<file path="config.mk">
export PLATFORM = ihp-sg13g2
export DESIGN_NAME = fifo_word_packer
export DESIGN_NICKNAME = d
export VERILOG_FILES = /design/src/rtl/fifo_pack_pkg.sv /design/src/rtl/stream_out_reg.sv /design/src/rtl/fifo_word_packer.sv
export SDC_FILE = /design/constraint.sdc
export NUM_CORES = 1
export LEC_CHECK = 0
export ABC_AREA = 1
export BUFFER_PORTS_ARGS = -buffer_cell sg13g2_buf_2
export CAP_MARGIN = 20
export CORE_AREA = 35 35 133 155
export CTS_CLUSTER_DIAMETER = 50
export DETAILED_ROUTE_END_ITERATION = 16
export DIE_AREA = 0 0 168 190
export HOLD_SLACK_MARGIN = 0.08
export PLACE_DENSITY = 0.87
export SLEW_MARGIN = 20
export SYNTH_ARGS = -nofsm -noshare
export SYNTH_HDL_FRONTEND = slang
export SYNTH_SLANG_ARGS = --single-unit
export TNS_END_PERCENT = 10
</file>
<file path="constraint.sdc">
create_clock -name clk_i -period 1.8 [get_ports clk_i]
set_input_delay 0.18 -clock clk_i [delete_from_list [all_inputs] [get_ports clk_i]]
set_output_delay 0.18 -clock clk_i [all_outputs]
set_load 0.03 [all_outputs]
</file>
<file path="src/rtl/fifo_pack_pkg.sv">
// rtl/fifo_pack_pkg.sv - sizing and lane helpers shared by the FIFO word packer
package fifo_pack_pkg;

    localparam int DEF_DATA_W = 8;
    localparam int DEF_PACK_N = 4;
    localparam int KEEP_MAX_W = 32;

    function automatic int cnt_w(input int pack_n);
        return $clog2(pack_n + 1);
    endfunction

    // Lanes below cnt are valid; callers truncate to their own PACK_N.
    function automatic logic [KEEP_MAX_W-1:0] keep_from_cnt(input int cnt);
        return (KEEP_MAX_W'(1) << cnt) - KEEP_MAX_W'(1);
    endfunction

    function automatic int lane_lsb(input int lane, input int data_w);
        return lane * data_w;
    endfunction

endpackage

</file>
<file path="src/rtl/stream_out_reg.sv">
// rtl/stream_out_reg.sv - single-entry valid/ready holding register for packed words
module stream_out_reg #(
    parameter int DATA_W = 32,
    parameter int KEEP_W = 4
) (
    input  logic              clk_i,
    input  logic              rst_i,
    input  logic              load_i,
    input  logic [DATA_W-1:0] data_i,
    input  logic [KEEP_W-1:0] keep_i,
    input  logic              last_i,
    output logic              can_load_o,
    output logic              valid_o,
    input  logic              ready_i,
    output logic [DATA_W-1:0] data_o,
    output logic [KEEP_W-1:0] keep_o,
    output logic              last_o
);

    // Free this cycle if empty or being drained, so load and accept can overlap.
    assign can_load_o = !valid_o || ready_i;

    always_ff @(posedge clk_i) begin
        if (rst_i) begin
            valid_o <= 1'b0;
            data_o  <= '0;
            keep_o  <= '0;
            last_o  <= 1'b0;
        end else if (load_i) begin
            valid_o <= 1'b1;
            data_o  <= data_i;
            keep_o  <= keep_i;
            last_o  <= last_i;
        end else if (ready_i) begin
            valid_o <= 1'b0;
        end
    end

endmodule

</file>
<file path="src/rtl/fifo_word_packer.sv">
// rtl/fifo_word_packer.sv - packs PACK_N FIFO entries per output word, with flush of partial words
module fifo_word_packer
    import fifo_pack_pkg::*;
#(
    parameter int DATA_W = DEF_DATA_W,
    parameter int PACK_N = DEF_PACK_N
) (
    input  logic                     clk_i,
    input  logic                     rst_i,
    input  logic                     fifo_empty_i,
    output logic                     fifo_rd_en_o,
    input  logic [DATA_W-1:0]        fifo_rd_data_i,
    input  logic                     flush_i,
    output logic                     m_valid_o,
    input  logic                     m_ready_i,
    output logic [DATA_W*PACK_N-1:0] m_data_o,
    output logic [PACK_N-1:0]        m_keep_o,
    output logic                     m_last_o,
    output logic                     busy_o
);

    localparam int WORD_W = DATA_W * PACK_N;
    localparam int CNT_W  = cnt_w(PACK_N);
    localparam logic [CNT_W-1:0] CNT_FULL = CNT_W'(PACK_N);

    logic [CNT_W-1:0]  cnt;
    logic [CNT_W-1:0]  cnt_eff;
    logic [CNT_W-1:0]  fill;
    logic              rd_pend;
    logic              flush_pend;
    logic [WORD_W-1:0] acc;
    logic [WORD_W-1:0] acc_n;
    logic [PACK_N-1:0] keep;
    logic              want;
    logic              can_load;
    logic              xfer;
    logic              xfer_last;
    logic              flush_done;
    int                lane_base;

    assign want       = (cnt == CNT_FULL) || (flush_pend && !rd_pend && (cnt != '0));
    assign xfer       = want && can_load;
    assign xfer_last  = flush_pend && !rd_pend;
    assign flush_done = xfer_last && ((cnt == '0) || xfer);
    assign cnt_eff    = xfer ? '0 : cnt;
    assign fill       = cnt_eff + CNT_W'(rd_pend);
    assign keep       = PACK_N'(keep_from_cnt(int'(cnt)));
    assign lane_base  = lane_lsb(int'(cnt_eff), DATA_W);
    assign busy_o     = (cnt != '0) || rd_pend || flush_pend;

    // A pop that will land on a full accumulator is only issued when the
    // output register is certain to take that word on the landing edge.
    assign fifo_rd_en_o = !rst_i && !fifo_empty_i && !flush_pend &&
                          ((fill < CNT_FULL) ||
                           ((fill == CNT_FULL) && !xfer && can_load));

    always_comb begin
        acc_n = xfer ? '0 : acc;
        if (rd_pend) begin
            acc_n[lane_base +: DATA_W] = fifo_rd_data_i;
        end
    end

    always_ff @(posedge clk_i) begin
        if (rst_i) begin
            cnt        <= '0;
            rd_pend    <= 1'b0;
            flush_pend <= 1'b0;
            acc        <= '0;
        end else begin
            cnt     <= fill;
            rd_pend <= fifo_rd_en_o;
            acc     <= acc_n;
            if (flush_pend) begin
                flush_pend <= !flush_done;
            end else begin
                flush_pend <= flush_i;
            end
        end
    end

    stream_out_reg #(
        .DATA_W(WORD_W),
        .KEEP_W(PACK_N)
    ) u_out (
        .clk_i     (clk_i),
        .rst_i     (rst_i),
        .load_i    (xfer),
        .data_i    (acc),
        .keep_i    (keep),
        .last_i    (xfer_last),
        .can_load_o(can_load),
        .valid_o   (m_valid_o),
        .ready_i   (m_ready_i),
        .data_o    (m_data_o),
        .keep_o    (m_keep_o),
        .last_o    (m_last_o)
    );

endmodule

</file>
==> metrics.md, run 1 <==
| Metric | Value |
|---|---|
| Tap Cells | 0 |
| Synthesis Warnings | 1 |
| Failing checks | fanout limit |
| Die width | 168 µm |
| Critical path class | register to primary output |
| Status | complete, but fails checks |
| Distinct cells, synth | 23 |
| Largest net degree at the start of global routing | 17 |
| Number of global-route vias before repair | approximately 2,800 |
| Nets@finish | 543 |
| Tcrit/Tclk final | 91.0% |
| Seq cells post-synth | 75 |
| DRC | 0 |
| Top Ports | 53 |
| # rows | 31 |
| Die ar. | 31,900 µm² |
| Syn Inst Count | between 300 and 400 |
| Max-fanout violation count | 1 |
| GRT Util Overall | about 5.3% |
| Via count | around 2,800 |
| Syn Area/Cell | 16.7 µm² |
| R2R Setup Slk | between 0.3 and 0.4 ns |
| GRT overflow | 0 |
| Data required time at the worst endpoint | 1.62 ns |
| Die H | 190 µm |
| Max-Cap Viols | 0 |
| First drt pass iteration count | 4 |
| Compound-gate portion of the synthesized area | ~18% |
| Routed wl Metal4 | 469 µm |
| WL final | 12,000 µm |
| Final Max Slew Viols | 0 |
| Syn Std Cell Area | 6160 µm² |
| Pwr dens | 482 nW/µm² |
| Slew headroom | approximately 84% |
| CP Launch Type | register |
| Worst skew pair latency | 0.34 ns |
| Simple-gate share of the synthesized area | between 10% and 20% |
| Final setup fails | 0 |
| Worst path arrival time | 1.46 ns |
| Root buffer cell | buf_4 |
| Worst reg2reg path depth | 7 |
| Cells on Worst Hold Path | 3 |
| ANT nets after route | 0 |
| TritonCTS clock tree | done |
| CTS Buf Count | 17 |
| Number of port buffers | 52 |
| Combinational power share | approximately 7.0% |
| First-pass GRT wire length | 18,800 µm |
| Switching share of power | 17.0% |
| Pleak | 273 nW |
| Routability congestion estimate | 0.513 |
| Xor and xnor area share after synthesis | 0.236% |
| Max H-tree Level | 4 |
| Setup Skew | between 0.005 and 0.006 ns |
| ANT cells | 0 |
| Setup crit end kind | primary output |
| Power Total | 0.00374 W |
| Largest family of logic cells by synthesized area | compound AO/OA/AOI/OAI gates |
| Uppermost layer routed | Metal4 |
| Clk buf depth | 2 |
| Setup TNS | 0 ns |
| CTS Sinks | 75 |
| Antenna violations before repair | 0 |
| Metal2 wire length | 7020 µm |
| Register share of total power | 63.1% |
| Metal3 wire length | 4510 µm |
| Initial Util | 53.7% |
| Cell Int Power | 0.00310 W |
| Core area | 11,500 µm² |
| Clock power share | around 30% |
| Post-DR wirelength/cell | ~23 µm |
| CP max FO | 6 |
| NetSw | 0.000637 W |
| Share of cells above drive strength 1 | 17.3% |
| RSZ-0062 raised after global routing | false |
| Sequential fraction of the synthesis area | between 50% and 60% |
| Worst slew pin tran | 0.396 ns |
| CTS clock-pin slew for the worst setup and hold paths | around 0.030 ns |
| Mux cell area share after synthesis | 0% |
| First-iteration detailed-routing DRC count | 150 |
| Fin. Hold Viols | 0 |
| Area grow syn2layout | 25.8% |
| HP Class | input pin to register |
| FMAX | roughly 0.61 GHz |
| Hpwl dp | around 9600 µm |
| Post-layout min period | 1.64 ns |
| DR vias/cell | 5.31 |
| VDD IR max | 0.00435 V |
-- layer usage --
layer	vias up	track usage, %
Metal3	61	7.06
Metal4	0	0.274
Metal1	1537	-
Metal5	-	0
Metal2	1234	14.6
-- synthesized netlist by cell type --
cell	count	area share [%]
buf_4	3	0.71
a21oi_1	73	11
buf_1	9	1.1
nand3_1	20	2.9
nor2b_2	1	0.21
buf_2	11	1.6
a21oi_2	1	0.24
o21ai_1	45	6.6
dfrbpq_1	75	60
tiehi	1	0.12
nand4_1	1	0.18
inv_1	45	4.0
nor2b_1	8	1.2
inv_2	1	0.12
nor3_2	8	2.1
nand2b_1	1	0.15
nand2_1	31	3.7
xor2_1	1	0.24
nor2_2	2	0.35
nor2_1	17	2.0
and2_1	1	0.15
nor3_1	9	1.3
nand2_2	4	0.71
-- power by group through the flow --
stage	sequential (W)	clock, W	combinational (W)
finish	0.00236	0.00112	0.000262
global route	0.00236	0.00120	0.000293
CTS	0.00236	0.00113	0.000261
detailed placement	0.00238	0	0.000251
global placement	0.00238	0	0.000245
floorplan	0.00242	0	0.000118
-- stage by stage --
stage          cells  utilization, %  cell area (µm²)  hold slack (ns)  worst slack [ns]
6_report         533            67.6             7750           0.0873             0.162
3_3_place_gp     504            62.8             7210            0.276             0.503
3_5_place_dp     504            62.8             7210            0.279             0.428
2_1_floorplan    442               -             6700            0.280             0.681
4_1_cts          532            67.3             7720           0.0831            0.0933
5_1_grt          533            67.6             7750           0.0857            0.0111
-- worst paths after layout --
check,from,to
setup / recovery,rd_pend,fifo_rd_en_o
hold / removal,fifo_rd_data_i[2],acc[2]
setup reg to reg,cnt[0],acc[24]
hold reg to reg,u_out.data_o[3],u_out.data_o[3]
-- flip-flops by register name (all words and copies together) (netlist names) --
register and count:
acc 32, u_out.last_o 1, rd_pend 1, u_out.valid_o 1, flush_pend 1, u_out.keep_o 4, cnt 3, u_out.data_o 32
-- cell families after synthesis --
logic type      after synthesis
simple gates                103
other cells                   1
xor+xnor                      1
flops                        75
compound gates              119
buf+inv                      69
-- cells in the final DEF, fill, tap and decap left out, types with 2 or more instances in the layout --
cell type       n
o21ai_1        45
inv_1          48
inv_2           3
nor3_2          8
nor2b_1         8
a21oi_1        73
nor2_1         17
buf_8          16
nand2_1        31
nand3_1        20
buf_1          30
buf_2          54
nor2_2          2
nor3_1          9
buf_4           2
nand2_2         4
dlygate4sd3_1   7
dfrbpq_1       74
tiehi          75
-- what timing repair did --
action / in CTS / in global routing
hold buffers: 6 / 1
resized for setup: 0 / 5
endpoints found under the hold margin: 7 / 1
setup buffers: 0 / 0
setup endpoints to repair: 0 / 1
-- area by class of cell --
type                       instances  area, µm²
clock buffer                      17        392
sequential                        75       3680
multi-input combinational        223       2020
clock inverter                     5       27.2
fill                             563       3720
tie                               75        544
inverter                          46        256
timing repair buffer              92        836
-- critical path, stage by stage (launching register included) --
cell and delay, ns:
dfrbpq_1 0.21, inv_2 0.07, nand2_2 0.07, nand2_2 0.05, nand2_2 0.08, buf_2 0.13
nand3_1 0.07, nand3_1 0.11, nor2_1 0.09, nor2_1 0.06, nor2b_1 0.07, buf_4 0.12
Note: power is estimated with default switching activity, not from simulation.
==> inputs of run 2 (changes only) <==
--- a/config.mk
+++ b/config.mk
@@ -8,12 +8,13 @@
 export ABC_AREA = 1
 export BUFFER_PORTS_ARGS = -buffer_cell sg13g2_buf_2
 export CAP_MARGIN = 20
-export CORE_AREA = 35 35 133 155
+export CORE_AREA = 35 35 143 168
 export CTS_CLUSTER_DIAMETER = 50
+export CTS_CLUSTER_SIZE = 6
 export DETAILED_ROUTE_END_ITERATION = 16
-export DIE_AREA = 0 0 168 190
+export DIE_AREA = 0 0 178 203
 export HOLD_SLACK_MARGIN = 0.08
-export PLACE_DENSITY = 0.87
+export PLACE_DENSITY = 0.74
 export SLEW_MARGIN = 20
 export SYNTH_ARGS = -nofsm -noshare
 export SYNTH_HDL_FRONTEND = slang
==> metrics.md, run 2 (same netlist as run 1, synthesis figures left out) <==
| Metric | Value |
|---|---|
| Final setup fails | 0 (unchanged) |
| Initial Util | 44.6% (was 53.7%) |
| Max-Cap Viols | 0 (unchanged) |
| Routability congestion estimate | 0.506 (was 0.513) |
| Fill count | 803 (was 563) |
| Worst slew pin tran | 0.435 ns (was 0.396 ns) |
| Slowest cell on the critical path | dfrbpq_1 (unchanged) |
| Metal3 Use GR | 6.69% (was 7.06%) |
| First-iteration detailed-routing DRC count | 102 (was 150) |
| Final Max Slew Viols | 0 (unchanged) |
| CTS clock-pin slew for the worst setup and hold paths | 0.03 ns (about the same) |
| GRT Util Overall | 4.64% (was 5.27%) |
| Final Non-Filler Cells | 535 (was 533) |
| WL final | 12,100 µm (was 12,000 µm) |
| # rows | 34 (was 31) |
| Top Registers | acc: 32 flops, u_out.data_o: 32 flops, u_out.keep_o: 4 flops (unchanged) |
| CTS Buf Count | 17 (unchanged) |
| R2R Setup Slk | 0.33 ns (was 0.38 ns) |
| Pwr dens | 481 nW/µm² (was 482 nW/µm²) |
| Setup Skew | 0.00308 ns (was 0.00502 ns) |
| First drt pass iteration count | 4 (unchanged) |
| Post-layout min period | 1.63 ns (was 1.64 ns) |
| Antenna violations before repair | 0 (unchanged) |
| GRT overflow | 0 (unchanged) |
| Worst skew pair latency | 0.33 ns (was 0.34 ns) |
| Via count | 2,819 (was 2,832) |
| Root buffer cell | buf_4 (unchanged) |
| Placed insts | 506 (was 504) |
| Status | complete, but fails checks (unchanged) |
| Critical Path Source | cnt[0] (was rd_pend) |
| Slew headroom | 82.7% (was 84.2%) |
| Postcts setup bufs | 0 (unchanged) |
| Area of the multi-input gates | 2020 µm² (unchanged) |
| Worst-path cell chain | inv_1, nand2_1, nand2_2, nand2_2, buf_2, nand2_1, xor2_1, nor2_1, nor2b_1, buf_2 (was inv_2, nand2_2, nand2_2, nand2_2, buf_2, nand3_1, nand3_1, nor2_1, nor2_1, nor2b_1, buf_4) |
| Routed wl Metal4 | 531 µm (was 469 µm) |
| Share of cells above drive strength 1 | 16.6% (was 17.3%) |
| Crit path buf inv count | 3 (unchanged) |
| Post-DR wirelength/cell | 22.5 µm (about the same) |
| Fin util | 56.1% (was 67.6%) |
| Tap Cells | 0 (unchanged) |
| VDD IR max | 0.00790 V (was 0.00435 V) |
| Number of port buffers | 52 (unchanged) |
| HP Class | input pin to register (unchanged) |
| Metal4 Usage GRT | 0.348% (was 0.274%) |
| CTS Sinks | 75 (unchanged) |
| Setup slack after layout | 0.167 ns (was 0.162 ns) |
| Most frequent cells in the layout | 75 x dfrbpq_1, 75 x tiehi, 73 x a21oi_1, 55 x buf_2, 50 x inv_1 (was 75 x tiehi, 74 x dfrbpq_1, 73 x a21oi_1, 54 x buf_2, 48 x inv_1) |
| DR vias/cell | 5.27 (was 5.31) |
| Data required time at the worst endpoint | 1.62 ns (about the same) |
| Area grow syn2layout | 25.8% (about the same) |
| Tcrit/Tclk final | 90.7% (was 91.0%) |
| Critical path class | register to primary output (unchanged) |
| Max H-tree Level | 4 (unchanged) |
| Metal2 wire length | 6740 µm (was 7020 µm) |
| DRC | 0 (unchanged) |
| Setup TNS | 0 ns (unchanged) |
| Worst path arrival time | 1.45 ns (was 1.46 ns) |
| CP max FO | 6 (unchanged) |
| Most crowded layer after global routing | Metal2 (unchanged) |
| Metal3 wire length | 4780 µm (was 4510 µm) |
| Reg-to-Reg End | acc[19] (was acc[24]) |
| Hpwl dp | 9620 µm (was 9650 µm) |
| Nets@finish | 545 (was 543) |
| Die ar. | 36,100 µm² (was 31,900 µm²) |
| Worst R2R Start | cnt[0] (unchanged) |
| TritonCTS clock tree | done (unchanged) |
| Pleak | 409 nW (was 273 nW) |
| Die H | 203 µm (was 190 µm) |
| ANT cells | 0 (unchanged) |
| ANT nets after route | 0 (unchanged) |
| FMAX | 0.612 GHz (was 0.610 GHz) |
| CP max stage delay | 0.21 ns (about the same) |
| Setup WS pre-CTS | 0.396 ns (was 0.428 ns) |
| Number of global-route vias before repair | 2,863 (was 2,810) |
| Die width | 178 µm (was 168 µm) |
| Metal2 usage | 12.1% (was 14.6%) |
| Failing checks | fanout limit (unchanged) |
| Worst reg2reg path depth | 11 (was 7) |
| Reg area | 3670 µm² (was 3680 µm²) |
| Max-fanout violation count | 1 (unchanged) |
| RSZ-0062 raised after global routing | false (unchanged) |
| First-pass GRT wire length | 18,800 µm (about the same) |
| Clk buf depth | 2 (unchanged) |
| Top Ports | 53 (unchanged) |
| Largest net degree at the start of global routing | 17 (unchanged) |
| Worst setup endpoint | fifo_rd_en_o (unchanged) |
| Core area | 13,800 µm² (was 11,500 µm²) |
| Top Family by Delay on Critical Path | simple AND/OR/NAND/NOR gates (unchanged) |
| Setup crit end kind | primary output (unchanged) |
| Power Total | 0.00373 W (was 0.00374 W) |
| Fin. Hold Viols | 0 (unchanged) |
| CP Launch Type | register (unchanged) |
| Levels on crit path | 10 (was 11) |
[run 2: cell types whose count changed in the layout (fill, tap and decap cells not counted)]
| cell | change |
|---|---|
| buf_1 | +2 |
| inv_1 | +2 |
| inv_2 | -2 |
| buf_2 | +1 |
| buf_4 | -1 |
| dfrbpq_1 | +1 |
| dfrbpq_2 | -1 |
[run 2: stage by stage]
stage | hold WS, ns | cell area [µm²]
after detailed placement | 0.277 | 7220
after CTS | 0.0906 | 7750
after global routing | 0.0810 | 7760
after global placement | 0.274 | 7220
final | 0.0884 | 7760
after floorplan | 0.280 | 6700
[run 2: worst reg2reg max path, delay by kind of cell, from the launching register on]
kind / cells / stage delay, ns
flops: 1 / 0.21
buf+inv: 5 / 0.56
compound gates: 1 / 0.12
simple gates: 5 / 0.44
[run 2: worst min-delay path by stage]
stage / to / slack (ns) / startpoint / cells past startpoint
after floorplan: acc[29] / 0.28 / acc[29] / 2
after global placement: u_out.data_o[18] / 0.27 / u_out.data_o[18] / 2
after detailed placement: u_out.data_o[13] / 0.28 / u_out.data_o[13] / 2
after CTS: acc[4] / 0.09 / fifo_rd_data_i[4] / 3
after global routing: acc[1] / 0.08 / fifo_rd_data_i[1] / 3
final: acc[1] / 0.09 / fifo_rd_data_i[1] / 3
[run 2: where the power goes]
part           switching, W  internal [W]
logic              0.000174     0.0000847
clock network      0.000437      0.000678
registers         0.0000203       0.00234
total              0.000631       0.00310
[run 2: cell type report]
cell class	instances	area share [%]
Tie cell	75	7.02
Clock inverter	5	0.351
Inverter	46	3.25
Clock buffer	17	5.05
Multi-Input combinational cell	223	26.1
Sequential cell	75	47.4
Timing Repair Buffer	94	10.9
[run 2: timing repair]
action / CTS / global route
hold buffers: 7 / 0
endpoints found under the setup margin: 0 / 1
hold endpoints to repair: 7 / 0
resized for setup: 0 / 1
[run 2: routing by layer]
layer / vias to the layer above / part of all wire (%)
Metal5: - / 0
Metal4: 0 / 4.4
Metal3: 65 / 40
Metal2: 1217 / 56
Metal1: 1537 / -
==> inputs of run 3 (changes only) <==
--- a/config.mk
+++ b/config.mk
@@ -14,7 +14,7 @@
 export DETAILED_ROUTE_END_ITERATION = 16
 export DIE_AREA = 0 0 178 203
 export HOLD_SLACK_MARGIN = 0.08
-export PLACE_DENSITY = 0.74
+export PLACE_DENSITY = 0.66
 export SLEW_MARGIN = 20
 export SYNTH_ARGS = -nofsm -noshare
 export SYNTH_HDL_FRONTEND = slang
==> metrics.md, run 3 (same netlist as run 1, synthesis figures left out) <==
| Metric | Value |
|---|---|
| Worst slew pin tran | 0.441 ns (was 0.435 ns) |
| Root buffer cell | buf_4 (unchanged) |
| Post-Layout Inst Area | 7810 µm² (was 7760 µm²) |
| Register share of total power | 63.2% (about the same) |
| WL final | 12,100 µm (about the same) |
| Routed wl Metal4 | 228 µm (was 531 µm) |
| Tap Cells | 0 (unchanged) |
| RSZ-0062 raised after global routing | false (unchanged) |
| Max-Cap Viols | 0 (unchanged) |
| Top Family by Delay on Critical Path | simple AND/OR/NAND/NOR gates (unchanged) |
| Post-layout min period | 1.66 ns (was 1.63 ns) |
| DRC | 0 (unchanged) |
| DP Area | 7220 µm² (about the same) |
| Initial Util | 44.6% (unchanged) |
| Metal3 wire length | 4790 µm (was 4780 µm) |
| Top Ports | 53 (unchanged) |
| Largest net degree at the start of global routing | 17 (unchanged) |
| Pleak | 405 nW (was 409 nW) |
| Worst-path cell chain | inv_1, nand2_1, nand2_2, nand2_2, buf_1, nand2_1, xor2_1, nor2_1, nor2b_1, buf_2 (was inv_1, nand2_1, nand2_2, nand2_2, buf_2, nand2_1, xor2_1, nor2_1, nor2b_1, buf_2) |
| ANT cells | 0 (unchanged) |
| Post-DR wirelength/cell | 22.4 µm (was 22.5 µm) |
| Failing checks | fanout limit (unchanged) |
| CTS Buf Count | 17 (unchanged) |
| GRT Util Overall | 4.70% (was 4.64%) |
| First drt pass iteration count | 4 (unchanged) |
| Die H | 203 µm (unchanged) |
| Slowest cell on the critical path | dfrbpq_1 (unchanged) |
| Worst path arrival time | 1.48 ns (was 1.45 ns) |
| Share of cells above drive strength 1 | 15.9% (was 16.6%) |
| Max H-tree Level | 4 (unchanged) |
| CTS clock-pin slew for the worst setup and hold paths | 0.03 ns (about the same) |
| Switching share of power | 16.8% (was 16.9%) |
| Die ar. | 36,100 µm² (unchanged) |
| Pwr dens | 477 nW/µm² (was 481 nW/µm²) |
| Hpwl dp | 9810 µm (was 9620 µm) |
| ANT nets after route | 0 (unchanged) |
| Antenna violations before repair | 0 (unchanged) |
| Setup WS pre-CTS | 0.412 ns (was 0.396 ns) |
| Setup TNS | 0 ns (unchanged) |
| FMAX | 0.603 GHz (was 0.612 GHz) |
| TritonCTS clock tree | done (unchanged) |
| CP max stage delay | 0.24 ns (was 0.21 ns) |
| GRT overflow | 0 (unchanged) |
| Fin util | 56.6% (was 56.1%) |
| First-pass GRT wire length | 19,100 µm (was 18,800 µm) |
| NetSw | 0.000628 W (was 0.000631 W) |
| Routability congestion estimate | 0.496 (was 0.506) |
| HP Class | input pin to register (unchanged) |
| Number of port buffers | 52 (unchanged) |
| # rows | 34 (unchanged) |
| Area grow syn2layout | 26.8% (was 25.8%) |
| Metal2 wire length | 7080 µm (was 6740 µm) |
| Status | complete, but fails checks (unchanged) |
| Number of global-route vias before repair | 2,946 (was 2,863) |
| Nets@finish | 550 (was 545) |
| Final Max Slew Viols | 0 (unchanged) |
| Combinational power share | 7.0% (was 6.9%) |
| Top Registers | acc: 32 flops, u_out.data_o: 32 flops, u_out.keep_o: 4 flops (unchanged) |
| Slew headroom | 82.4% (was 82.7%) |
| Clock power share | 29.8% (was 29.9%) |
| Via count | 2,786 (was 2,819) |
| Setup slack after layout | 0.143 ns (was 0.167 ns) |
| Clk buf depth | 2 (unchanged) |
| Tcrit/Tclk final | 92.1% (was 90.7%) |
| Hold Slack | 0.0977 ns (was 0.0884 ns) |
| Most frequent cells in the layout | 75 x dfrbpq_1, 75 x tiehi, 73 x a21oi_1, 52 x buf_2, 50 x inv_1 (was 75 x dfrbpq_1, 75 x tiehi, 73 x a21oi_1, 55 x buf_2, 50 x inv_1) |
| Data required time at the worst endpoint | 1.62 ns (about the same) |
| Max-fanout violation count | 1 (unchanged) |
| Cell Int Power | 0.00310 W (about the same) |
| Final setup fails | 0 (unchanged) |
| Fin. Hold Viols | 0 (unchanged) |
| CP max FO | 6 (unchanged) |
| CTS Sinks | 75 (unchanged) |
| Core area | 13,800 µm² (unchanged) |
| Die width | 178 µm (unchanged) |
| Setup crit end kind | primary output (unchanged) |
| Crit path buf inv count | 3 (unchanged) |
| Worst skew pair latency | 0.34 ns (was 0.33 ns) |
| Setup Skew | 0.00567 ns (was 0.00308 ns) |
| DR vias/cell | 5.16 (was 5.27) |
| VDD IR max | 0.00439 V (was 0.00790 V) |
| First-iteration detailed-routing DRC count | 145 (was 102) |
| Critical path class | register to primary output (unchanged) |
| CP Launch Type | register (unchanged) |
==> run 3: metal layers <==
layer	part of all wire [%]	up-vias	track usage, %
Metal3	40	33	6.81
Metal5	0	-	0
Metal2	59	1204	12.3
Metal1	-	1549	-
Metal4	1.9	0	0.240
==> run 3: through the flow <==
| stage | total power [W] | instances |
|---|---|---|
| finish | 0.00373 | 540 |
| global route | 0.00386 | 540 |
| CTS | 0.00376 | 538 |
| detailed placement | 0.00263 | 507 |
| global placement | 0.00263 | 507 |
| floorplan | 0.00254 | 442 |
==> run 3: final timing paths <==
check                                       start                to  slack (ns)  depth (start not counted)
worst max-delay path                       cnt[1]      fifo_rd_en_o        0.14                         10
worst min-delay path            fifo_rd_data_i[6]           acc[14]         0.1                          3
worst max register to register             cnt[0]           acc[30]        0.20                         11
worst min register to register   u_out.data_o[21]  u_out.data_o[21]        0.28                          2
==> run 3: power groups by stage <==
stage | sequential [W] | combinational [W] | clock, W
finish | 0.00236 | 0.000262 | 0.00111
global route | 0.00236 | 0.000295 | 0.00120
CTS | 0.00236 | 0.000264 | 0.00114
detailed placement | 0.00238 | 0.000253 | 0
global placement | 0.00238 | 0.000249 | 0
floorplan | 0.00242 | 0.000118 | 0
==> run 3: layout make-up <==
class | instances | area (µm²)
Sequential cell | 75 | 3670
Fill cell | 803 | 6000
Timing Repair Buffer | 99 | 904
Clock buffer | 17 | 392
Clock inverter | 5 | 27.2
Multi-Input combinational cell | 223 | 2020
Inverter | 46 | 252
Tie cell | 75 | 544
==> run 3: timing repair <==
item                       4_1_cts  5_1_grt
hold buffers                     9        1
setup buffers                    0        1
setup endpoints to repair        0        1
resized for setup                0        0
hold endpoints to repair        10        1
==> run 3: worst reg2reg max path: stages (launching register included) <==
cell and delay, ns:
dfrbpq_1 0.21, inv_1 0.10, nand2_1 0.08, nand2_2 0.04, nand2_2 0.09, inv_2 0.06
nand2_1 0.15, buf_1 0.16, nor2b_2 0.11, nand2_1 0.03, a21oi_1 0.06, dlygate4sd3_1 0.39
